## src/rtl/ltch_bank_ctrl_if.sv

```systemverilog
// Signals between the two write requesters (APB port A, 1553B port B),
// the latch write sequencer and the latch array it drives.
interface ltch_bank_ctrl_if #(
  parameter int DW   = 16,
  parameter int NREG = 8,
  parameter int AW   = 4
);
  logic            a_req;
  logic [AW-1:0]   a_addr;
  logic [DW-1:0]   a_data;
  logic            a_ack;
  logic            b_req;
  logic [AW-1:0]   b_addr;
  logic [DW-1:0]   b_data;
  logic            b_ack;
  logic [NREG-1:0] ltch_en;
  logic [DW-1:0]   ltch_data;
  logic            busy;
  logic            addr_err;

  // Handshake: req rises with addr/data stable and holds until the one-cycle
  // ack is seen; the write is accepted only when the sequencer is idle.
  modport master (
    output a_req, a_addr, a_data, b_req, b_addr, b_data,
    input  a_ack, b_ack, ltch_en, ltch_data, busy, addr_err
  );

  modport slave (
    input  a_req, a_addr, a_data, b_req, b_addr, b_data,
    output a_ack, b_ack, ltch_en, ltch_data, busy, addr_err
  );
endinterface

```

## src/rtl/ltch_bank_ctrl.sv

```systemverilog
// Round-robin write sequencer for a bank of latch-based configuration words:
// data setup, enable open for OPEN_CYC cycles, data hold, then ack.
module ltch_bank_ctrl #(
  parameter int DW       = 16,
  parameter int NREG     = 8,
  parameter int AW       = 4,
  parameter int OPEN_CYC = 1
) (
  input  logic           clk,
  input  logic           rst,
  ltch_bank_ctrl_if.slave bus
);
  typedef enum logic [1:0] {IDLE, SETUP, OPEN, HOLD} state_t;

  localparam logic [AW:0] NREG_W  = (AW+1)'(NREG);
  localparam logic [3:0]  OPEN_LD = 4'(OPEN_CYC - 1);

  state_t          state_q, state_d;
  logic [3:0]      open_cnt;
  logic            rr_last;   // 1: port B won the most recent grant
  logic            owner_b;
  logic [AW-1:0]   addr_q;
  logic            grant, grant_b;
  logic            addr_ok;
  logic [NREG-1:0] en_dec;

  logic [NREG-1:0] en_q;
  logic [DW-1:0]   data_q;
  logic            a_ack_q, b_ack_q, busy_q, err_q;

  assign addr_ok = ({1'b0, addr_q} < NREG_W);

  always_comb begin
    en_dec = '0;
    for (int i = 0; i < NREG; i++) begin
      if (addr_q == AW'(i)) en_dec[i] = 1'b1;
    end
  end

  always_comb begin
    state_d = state_q;
    grant   = 1'b0;
    grant_b = 1'b0;
    case (state_q)
      IDLE: begin
        if (bus.a_req || bus.b_req) begin
          grant   = 1'b1;
          grant_b = bus.b_req && (!bus.a_req || !rr_last);
          state_d = SETUP;
        end
      end
      SETUP: state_d = OPEN;
      OPEN: begin
        if (open_cnt == 4'd0) state_d = HOLD;
      end
      HOLD:    state_d = IDLE;
      default: state_d = IDLE;
    endcase
  end

  // Every output is a register loaded from the next state, so the enables
  // rise and fall exactly on the state boundaries and never glitch.
  always_ff @(posedge clk or posedge rst) begin
    if (rst) begin
      state_q  <= IDLE;
      open_cnt <= 4'd0;
      rr_last  <= 1'b1;
      owner_b  <= 1'b0;
      addr_q   <= '0;
      en_q     <= '0;
      data_q   <= '0;
      a_ack_q  <= 1'b0;
      b_ack_q  <= 1'b0;
      busy_q   <= 1'b0;
      err_q    <= 1'b0;
    end else begin
      state_q <= state_d;
      if (grant) begin
        addr_q  <= grant_b ? bus.b_addr : bus.a_addr;
        data_q  <= grant_b ? bus.b_data : bus.a_data;
        owner_b <= grant_b;
        rr_last <= grant_b;
      end
      if (state_q == SETUP) begin
        open_cnt <= OPEN_LD;
      end else if (state_q == OPEN && open_cnt != 4'd0) begin
        open_cnt <= open_cnt - 4'd1;
      end
      en_q    <= (state_d == OPEN) ? en_dec : '0;
      a_ack_q <= (state_d == HOLD) && !owner_b;
      b_ack_q <= (state_d == HOLD) && owner_b;
      err_q   <= (state_d == HOLD) && !addr_ok;
      busy_q  <= (state_d != IDLE);
    end
  end

  assign bus.ltch_en   = en_q;
  assign bus.ltch_data = data_q;
  assign bus.a_ack     = a_ack_q;
  assign bus.b_ack     = b_ack_q;
  assign bus.busy      = busy_q;
  assign bus.addr_err  = err_q;
endmodule

```

## src/flat_wrapper.sv

```systemverilog
// flat-port wrapper written by rule: the top's interface ports become plain ports
module ltch_bank_ctrl_flat 
#(
  parameter int DW       = 16,
  parameter int NREG     = 8,
  parameter int AW       = 4,
  parameter int OPEN_CYC = 1
)
  (clk, rst, bus_a_req, bus_a_addr, bus_a_data, bus_b_req, bus_b_addr, bus_b_data, bus_a_ack, bus_b_ack, bus_ltch_en, bus_ltch_data, bus_busy, bus_addr_err);
  ltch_bank_ctrl_if #(.DW(DW), .NREG(NREG), .AW(AW)) bus_i ();
  input  logic clk;
  input  logic rst;
  input wire logic [$bits(bus_i.a_req)-1:0] bus_a_req;
  input wire logic [$bits(bus_i.a_addr)-1:0] bus_a_addr;
  input wire logic [$bits(bus_i.a_data)-1:0] bus_a_data;
  input wire logic [$bits(bus_i.b_req)-1:0] bus_b_req;
  input wire logic [$bits(bus_i.b_addr)-1:0] bus_b_addr;
  input wire logic [$bits(bus_i.b_data)-1:0] bus_b_data;
  output wire logic [$bits(bus_i.a_ack)-1:0] bus_a_ack;
  output wire logic [$bits(bus_i.b_ack)-1:0] bus_b_ack;
  output wire logic [$bits(bus_i.ltch_en)-1:0] bus_ltch_en;
  output wire logic [$bits(bus_i.ltch_data)-1:0] bus_ltch_data;
  output wire logic [$bits(bus_i.busy)-1:0] bus_busy;
  output wire logic [$bits(bus_i.addr_err)-1:0] bus_addr_err;
  assign bus_i.a_req = bus_a_req;
  assign bus_i.a_addr = bus_a_addr;
  assign bus_i.a_data = bus_a_data;
  assign bus_i.b_req = bus_b_req;
  assign bus_i.b_addr = bus_b_addr;
  assign bus_i.b_data = bus_b_data;
  assign bus_a_ack = bus_i.a_ack;
  assign bus_b_ack = bus_i.b_ack;
  assign bus_ltch_en = bus_i.ltch_en;
  assign bus_ltch_data = bus_i.ltch_data;
  assign bus_busy = bus_i.busy;
  assign bus_addr_err = bus_i.addr_err;
  ltch_bank_ctrl #(.DW(DW), .NREG(NREG), .AW(AW), .OPEN_CYC(OPEN_CYC)) u_core (.clk(clk), .rst(rst), .bus(bus_i));
endmodule
```

## config.mk

```make
export PLATFORM = ihp-sg13g2
export DESIGN_NAME = ltch_bank_ctrl_flat
export DESIGN_NICKNAME = d
export VERILOG_FILES = /design/src/rtl/ltch_bank_ctrl_if.sv /design/src/rtl/ltch_bank_ctrl.sv /design/src/flat_wrapper.sv
export SDC_FILE = /design/constraint.sdc
export NUM_CORES = 1
export LEC_CHECK = 0
export BUFFER_PORTS_ARGS = -buffer_cell sg13g2_buf_2
export CORE_MARGIN = 30
export CORE_UTILIZATION = 52
export DETAILED_ROUTE_END_ITERATION = 7
export GPL_TIMING_DRIVEN = 1
export HOLD_SLACK_MARGIN = 0.02
export PLACE_DENSITY = 0.9
export SETUP_SLACK_MARGIN = 0.5
export SLEW_MARGIN = 20
export SYNTH_ARGS = -nofsm -noshare
export SYNTH_HDL_FRONTEND = slang
export SYNTH_SLANG_ARGS = --single-unit
```

## constraint.sdc

```tcl
create_clock -name clk -period 1.7 [get_ports clk]
set_clock_uncertainty 0.15 [all_clocks]
set_input_delay 0.34 -clock clk [delete_from_list [all_inputs] [get_ports clk]]
set_output_delay 0.34 -clock clk [all_outputs]
set_load 0.05 [all_outputs]
```

Word-level counts from Yosys, hierarchy flattened. Cells that the tools add are included.

Register bits after elaboration: 40. Input port bits: 44. Output and inout bits: 28.

$add $sub $neg: 1. Magnitude comparators: 1. Equal/unequal tests: 12. Mux-type cells: 20. Reduce and logical (&&, ||, !) cells: 17.

Operators by type and width (count): 4-bit by 3-bit == test with 1-bit output (second input constant) (4); 16-bit two-way mux (1); 1-bit two-way mux (12); 4-bit two-way mux (3); 2-bit == test (second input constant) (4); 4-bit by 2-bit == test with 1-bit output (second input constant) (2); 4-bit logical NOT (2); 8-bit two-way mux (1); 2-bit one-hot mux with 4 select lines (1); 1-bit logical AND (5); 4-bit by 1-bit == test with 1-bit output (second input constant) (1); 1-bit logical NOT (4); 4-bit < comparator (second input constant) (1); 2-bit two-way mux (2); 2-bit nonzero test (2); 4-bit nonzero test (1); 4-bit by 1-bit subtractor with 4-bit output (second input constant) (1); 2-bit by 1-bit == test with 1-bit output (second input constant) (1); 2-bit logical NOT (1); 1-bit logical OR (2).

Depth between registers and ports, before layout. Gate-level depths: netlist (run 1).

Depth in word-level cells: 6. Mapped depth: 6. Gate-level depth less buffers: 3.

Worst setup path after synthesis (run 1). Ideal clock, no wire load.

Kind: input-to-reg. From: in bus_b_req. To: reg u_core.data_q[0] (netlist: u_core.bus.ltch_data[0]). Data arrival time: 0.795 ns. Slack: 0.634 ns. Stages: 5. Path buffers: 2. Cells stage by stage: buf_2 -> nor2_2 -> buf_2 -> o21ai_1 -> nand3_1.

Cells in the longest elaborated chain, start to end: 4. Elaborated cells on any way between the ends: 7. Those cells by class: 5 x mux; 2 x reduce/logical.

RTL lines: start: declaration (line flat_wrapper.sv:16) `input wire logic [$bits(bus_i.b_req)-1:0] bus_b_req;`; 1-bit logical AND / 1-bit logical OR (equally long branches) (line ltch_bank_ctrl.sv:48, ltch_bank_ctrl.sv:46); 1-bit two-way mux (line ltch_bank_ctrl.sv:46) `if (bus.a_req || bus.b_req) begin`; 1-bit two-way mux (line ltch_bank_ctrl.sv:44) `case (state_q)`; 16-bit two-way mux (line ltch_bank_ctrl.sv:80) `data_q <= grant_b ? bus.b_data : bus.a_data;`; end signal: assignment (line ltch_bank_ctrl.sv:80); end: declaration (line ltch_bank_ctrl.sv:28) `logic [DW-1:0] data_q;`.

Several ways; a longest one is shown, not always the timed one. A chain may end at the register's enable or synchronous reset.

Worst setup path in the final report (run 1).
From: reg u_core.state_q[1]. To: reg u_core.data_q[6] (netlist: u_core.bus.ltch_data[6]).

Cells in the longest elaborated chain, start to end: 3. Elaborated cells on any way between the ends: 4. Those cells by class: 3 x mux; 1 x reduce/logical.

RTL lines: start: declaration (line ltch_bank_ctrl.sv:18) `state_t state_q, state_d;`; start signal: assignment (line ltch_bank_ctrl.sv:77) `state_q <= state_d;`; 2-bit logical NOT (*) (line ltch_bank_ctrl.sv:44); 1-bit two-way mux (line ltch_bank_ctrl.sv:44); 16-bit two-way mux (line ltch_bank_ctrl.sv:80).

Mark *: on every way between the ends. The rest lies on a longest branch, timed or not.

==> results of run 1 <==
==> synth_stat cells (all sizes together) <==
master / instances
dfrbpq: 40
nand4: 40
nand3: 29
o21ai: 25
buf: 21
nor2: 8
nand2b: 7
nand2: 6
nor3: 5
or2: 4
and2: 3
inv: 3
a21oi: 2
nand3b: 2
nor2b: 2
nor4: 2
a22oi: 1
or3: 1
or4: 1
==> cell type report <==
class	instances	area (um2)	area share (%)
multi-input cells	138	1340	30.7
inverters	3	18.1	0.416
flip-flops and latches	40	1960	44.9
repair buffers	108	916	21.0
clock buffers	9	131	2.99
==> worst min path at each step <==
stage / to / slack [ps] / depth (start not counted)
after floorplan: u_core.bus.a_ack$_DFF_PP0_ / 90 / 1
after global placement: u_core.bus.a_ack$_DFF_PP0_ / 120 / 1
after detailed placement: u_core.bus.a_ack$_DFF_PP0_ / 120 / 1
after CTS: u_core.bus.a_ack$_DFF_PP0_ / 130 / 1
after global routing: u_core.bus.ltch_data[4]$_DFFE_PP0P_ / 140 / 3
final: u_core.bus.a_ack$_DFF_PP0_ / 130 / 1
==> placed cells by master, fill, tap and decap left out, types with 5 or more instances in the layout <==
master	instances
buf_1	35
buf_2	73
buf_4	9
dfrbpq_1	40
nand2_1	6
nand2b_1	7
nand3_1	29
nand4_1	40
nor2_1	6
nor3_1	5
o21ai_1	25
==> stage by stage <==
stage / cell area (um2) / utilization [%] / cells
final: 4360 / 61.8 / 298
after global placement: 4190 / 59.2 / 283
after CTS: 4320 / 61.1 / 292
after floorplan: 3800 / - / 202
after detailed placement: 4190 / 59.2 / 283
after global routing: 4360 / 61.8 / 298
==> per-layer routing <==
metal	vias to the layer above	wire length [um]	part of all wire, %
Metal2	881	5000	57
Metal5	-	0	0
Metal3	39	3530	40
Metal4	0	225	2.6
Metal1	973	-	-
==> power groups by stage <==
stage          logic, W  clock network, W  registers (W)
2_1_floorplan  0.000855                 0        0.00222
3_3_place_gp    0.00130                 0        0.00186
3_5_place_dp    0.00134                 0        0.00187
4_1_cts         0.00135          0.000393        0.00186
5_1_grt         0.00148          0.000425        0.00188
6_report        0.00139          0.000384        0.00186
==> kinds of logic (layout without fill, tap and decap cells) <==
kind of cell | count (synthesis) | in the layout | share of synthesized area (%)
compound gates | 28 | 28 | 6.88
simple gates | 110 | 110 | 28.4
buf+inv | 24 | 120 | 13.1
flops | 40 | 40 | 51.6
==> flip-flops by register name (all words and copies together), names as in the netlist <==
register and flops:
u_core.bus.a_ack 1, u_core.rr_last 1, u_core.bus.ltch_data 16, u_core.owner_b 1, u_core.bus.ltch_en 8, u_core.open_cnt 4, u_core.bus.busy 1, u_core.state_q 2
u_core.bus.b_ack 1, u_core.addr_q 4, u_core.bus.addr_err 1
==> repair_timing <==
item                       4_1_cts  5_1_grt
setup endpoints to repair        0        6
setup buffers                    0        6
gates resized for setup          0        2
==> out/results.txt, run 1 <==
FF-to-FF End = u_core.bus.ltch_data[6]$_DFFE_PP0P_
Clock Power Share = 10.6%
GRT Total Usage = 5.49%
Tcrit/Tclk final = 68.0%
critical-path cell list = nor2_2 -> buf_1 -> buf_1 -> nand4_1 -> nand3_1
status = finished, final reports clean
actual slew at the worst max-slew pin = 222 ps
crit-path max FO = 7
Worst Hold Class = register to register
fmax = 865 MHz
worst setup margin = 544 ps
Critical Path RT = 1650 ps
maxcap violations = 0
slowest stage cell, crit path = dfrbpq_1
CP bufs+invs = 2
Bufs on Longest Clock Path = 2
TNS Setup = 0 ps
FF-to-FF setup slack = 540 ps
CTS tree = done
Peak supply drop = 8240 uV
Setup Crit Path Kind = register to register
WL final = 8750 um
gr busiest metal = Metal2
core area = 0.00707 mm2
Worst Reg-to-Reg Cells = 5
# IOs = 72
post-detailed-route count of antenna-violating nets = 0
Flop pwr share = 51.2%
final-stage net count = 344
pins over their fanout limit = 0
crit start category = register
Seq/Total Area, Yosys = 51.6%
vias in the first global route = 1824
first-pass GRT wire length = 12800 um
Netlist cell types = 26
Synth Warn # = 1
PD cells = 831 mW/mm2
root buffer cell = buf_4
die width = 145 um
Sw Share = 34.7%
Fill cells = 370
Syn Inst Count = 202
P_sw = 0.00126 W
leakage power = 194 nW
CP Data Arrival Time = 1110 ps
setup violators final = 0
Metal2 GRT Util = 14.9%
relative slew slack = 91.1%
Hold Violations, Final = 0
CTS sink cnt = 40
starting DRC count in detailed routing = 138
top cells by area, synth = dfrbpq_1, nand4_1, buf_8, nand3_1, o21ai_1
unrepaired setup endpoints after global routing = false
hold_ws = 134 ps
Tapcells = 0
worst hold start = u_core.owner_b$_DFFE_PP0P_
Top cell by count, worst path = buf_1
Post-Place Setup Slack = 432 ps
Synth top area share = 51.6%
Worst Setup End Kind = register
CP top delay family = simple AND/OR/NAND/NOR gates
Vias per Instance = 6.35
Pint = 0.00237 W
Critical Path End = u_core.bus.ltch_data[6]$_DFFE_PP0P_
growth of design area from synthesis to finish = 14.9%
Metal3 Resource Use GR = 7.84%
clock insertion delay at the later pin of the skew report = 220 ps
DRT Pass-1 Iters = 4
combinational power share = 38.2%
die area = 0.0212 mm2
Net Count, Synth = 246
Metal4 Use GR = 0%
CP startpoint = u_core.state_q[1]$_DFF_PP0_
WL/cell = 29.3 um
largest stage delay on the critical path = 200 ps
Post-CTS Hold Buffers = 0
GRT overflow = 0
Avg Synthesized Cell Area = 18.8 um2
leading area contributor after synthesis = dfrbpq_1
CTS H-tree depth = 3
# rows = 22
share of layout cells above drive strength 1 = 29.5%
TritonCTS Buffers = 9
initial core utilization = 53.7%
largest net degree at the start of global routing = 9
Total Power = 0.00363 W
HPWL after detailed placement = 7110 um
Post-Syn Area = 0.00380 mm2
antenna violations before repair = 0
DR DRC count = 0
GPL Wtd Cong = 0.540
Reg clk slew, reported paths = 40 ps
final slew viol count = 0
diodes inserted = 0
R2R Path Start = u_core.state_q[1]$_DFF_PP0_
Port-buffer cells = 71
Via Count = 1893
Seq cells post-synth = 40
Crit. path cell count = 5
Tmin final = 1160 ps
die height = 145 um
No activity file was read; power rests on OpenSTA's default activity.
==> inputs of run 2 (changes only) <==
==> constraint.sdc (replaced) <==
create_clock -name clk -period 1.1 [get_ports clk]
set_clock_uncertainty 0.15 [all_clocks]
set_input_delay 0.22 -clock clk [delete_from_list [all_inputs] [get_ports clk]]
set_output_delay 0.22 -clock clk [all_outputs]
set_load 0.05 [all_outputs]
==> run 2 against run 1 <==
Effect of this change: sequential power grew 64%; sequential share of layout area shrank 8.7 points; sequential cell count is the same; first-iteration DRC count grew 46%; die area is the same; total power grew 100%; core utilization grew 17 points; routed wire length grew 25%; clock power grew 86%; largest cell class unchanged; largest power group is now combinational cells.
==> out/results.txt, run 2 (same netlist as run 1, synthesis figures left out) <==
status = finished, final reports clean (unchanged)
growth of design area from synthesis to finish = 46.8% (was 14.9%)
CTS tree = done (unchanged)
GPL Wtd Cong = 0.537 (was 0.540)
final slew viol count = 0 (unchanged)
Hold Violations, Final = 0 (unchanged)
hold_ws = 34.8 ps (was 134 ps)
Core Util, Final = 78.9% (was 61.8%)
Fill cells = 247 (was 370)
# rows = 22 (unchanged)
die area = 0.0212 mm2 (unchanged)
Placed Area = 0.00434 mm2 (was 0.00419 mm2)
antenna violations before repair = 0 (unchanged)
Tmin final = 1040 ps (was 1160 ps)
WL final = 10900 um (was 8750 um)
DR DRC count = 0 (unchanged)
DRT Pass-1 Iters = 4 (unchanged)
Inst Count DP = 287 (was 283)
diodes inserted = 0 (unchanged)
Worst Setup End Kind = register (unchanged)
leakage power = 159 nW (was 194 nW)
max reg flops = 16 (unchanged)
CP bufs+invs = 3 (was 2)
actual slew at the worst max-slew pin = 190 ps (was 222 ps)
Total Power = 0.00731 W (was 0.00363 W)
Post-CTS Hold Buffers = 0 (unchanged)
Critical Path RT = 1040 ps (was 1650 ps)
maxcap violations = 0 (unchanged)
slowest stage cell, crit path = dfrbpq_2 (was dfrbpq_1)
CP top delay family = buffers and inverters (was simple AND/OR/NAND/NOR gates)
Tapcells = 0 (unchanged)
CP Data Arrival Time = 980 ps (was 1110 ps)
first-pass GRT wire length = 15500 um (was 12800 um)
pins over their fanout limit = 0 (unchanged)
Peak supply drop = 9090 uV (was 8240 uV)
CTS H-tree depth = 3 (unchanged)
Via Count = 2261 (was 1893)
initial core utilization = 53.7% (unchanged)
Tcrit/Tclk final = 94.8% (was 68.0%)
Setup Crit Path Kind = register to register (unchanged)
fmax = 959 MHz (was 865 MHz)
GRT Total Usage = 6.54% (was 5.49%)
# IOs = 72 (unchanged)
critical-path cell list = buf_4 -> buf_1 -> nor2b_2 -> a21oi_2 -> buf_8 -> nor4_2 (was nor2_2 -> buf_1 -> buf_1 -> nand4_1 -> nand3_1)
Bufs on Longest Clock Path = 2 (unchanged)
setup violators final = 0 (unchanged)
TritonCTS Buffers = 9 (unchanged)
relative slew slack = 92.4% (was 91.1%)
commonest cells after routing, fill and taps aside = buf_1, buf_2, nand4_1 (was buf_2, nand4_1, dfrbpq_1)
WL/cell = 31.6 um (was 29.3 um)
root buffer cell = buf_4 (unchanged)
die height = 145 um (unchanged)
die width = 145 um (unchanged)
GRT overflow = 0 (unchanged)
final-stage net count = 386 (was 344)
share of layout cells above drive strength 1 = 46.0% (was 29.5%)
vias in the first global route = 2094 (was 1824)
Finished Layout Cells = 346 (was 298)
core area = 0.00707 mm2 (unchanged)
Vias per Instance = 6.53 (was 6.35)
Worst Hold Class = input pin to register (was register to register)
starting DRC count in detailed routing = 202 (was 138)
clock insertion delay at the later pin of the skew report = 230 ps (was 220 ps)
unrepaired setup endpoints after global routing = true (was false)
largest net degree at the start of global routing = 9 (unchanged)
finished layout cell area = 0.00558 mm2 (was 0.00436 mm2)
CTS sink cnt = 40 (unchanged)
most common cell after layout, fill and taps aside = buf_1 (was buf_2)
Port-buffer cells = 71 (unchanged)
largest stage delay on the critical path = 210 ps (was 200 ps)
crit-path max FO = 8 (was 7)
Reg clk slew, reported paths = 50 ps (was 40 ps)
PD cells = 1310 mW/mm2 (was 831 mW/mm2)
HPWL after detailed placement = 7020 um (was 7110 um)
crit start category = register (unchanged)
post-detailed-route count of antenna-violating nets = 0 (unchanged)
==> run 2: routing by layer <==
metal	global-route usage [%]	wire length (um)
Metal2	18.4	6220
Metal3	8.48	3890
Metal4	0.442	794
Metal5	0	22
==> run 2: through the flow <==
stage / TNS [ps] / setup WS [ps]
6_report: 0 / 57.6
5_1_grt: -4.53 / -4.53
3_5_place_dp: 0 / 15.4
4_1_cts: 0 / 106
2_1_floorplan: 0 / 124
3_3_place_gp: 0 / 52.7
==> run 2: what timing repair did <==
item / CTS / global route
hold endpoints to repair: 0 / 1
resized for setup: 89 / 18
setup buffers: 28 / 16
endpoints found under the setup margin: 76 / 68
pin swaps: 12 / 18
==> run 2: worst paths after layout <==
kind	start	end	slack (ps)	cells after the start
max	u_core.state_q[0]$_DFF_PP0_	u_core.bus.ltch_en[4]$_DFF_PP0_	60	6
min reg2reg	u_core.bus.ltch_data[1]$_DFFE_PP0P_	u_core.bus.ltch_data[1]$_DFFE_PP0P_	180	2
max reg2reg	u_core.state_q[0]$_DFF_PP0_	u_core.bus.ltch_en[4]$_DFF_PP0_	60	6
min in group asynchronous	rst	u_core.bus.ltch_data[10]$_DFFE_PP0P_	70	2
max in group asynchronous	rst	u_core.rr_last$_DFFE_PP1P_	520	3
min	bus_b_data[8]	u_core.bus.ltch_data[8]$_DFFE_PP0P_	30	3
==> run 2: power by group <==
group          internal, W  switching, W
Combinational      0.00180       0.00174
Sequential         0.00275      0.000302
Clock             0.000361      0.000352
==> run 2: worst min-delay path: stages <==
cell	delay (ps)
buf_2	60
nand4_1	40
nand3_1	50
==> run 2: cell type report <==
type	instances	area (um2)	area share, %
Multi-Input combinational cell	138	1430	25.6
Sequential cell	40	2020	36.3
Timing Repair Buffer	150	1920	34.5
Clock buffer	15	174	3.12
Inverter	3	29.0	0.521
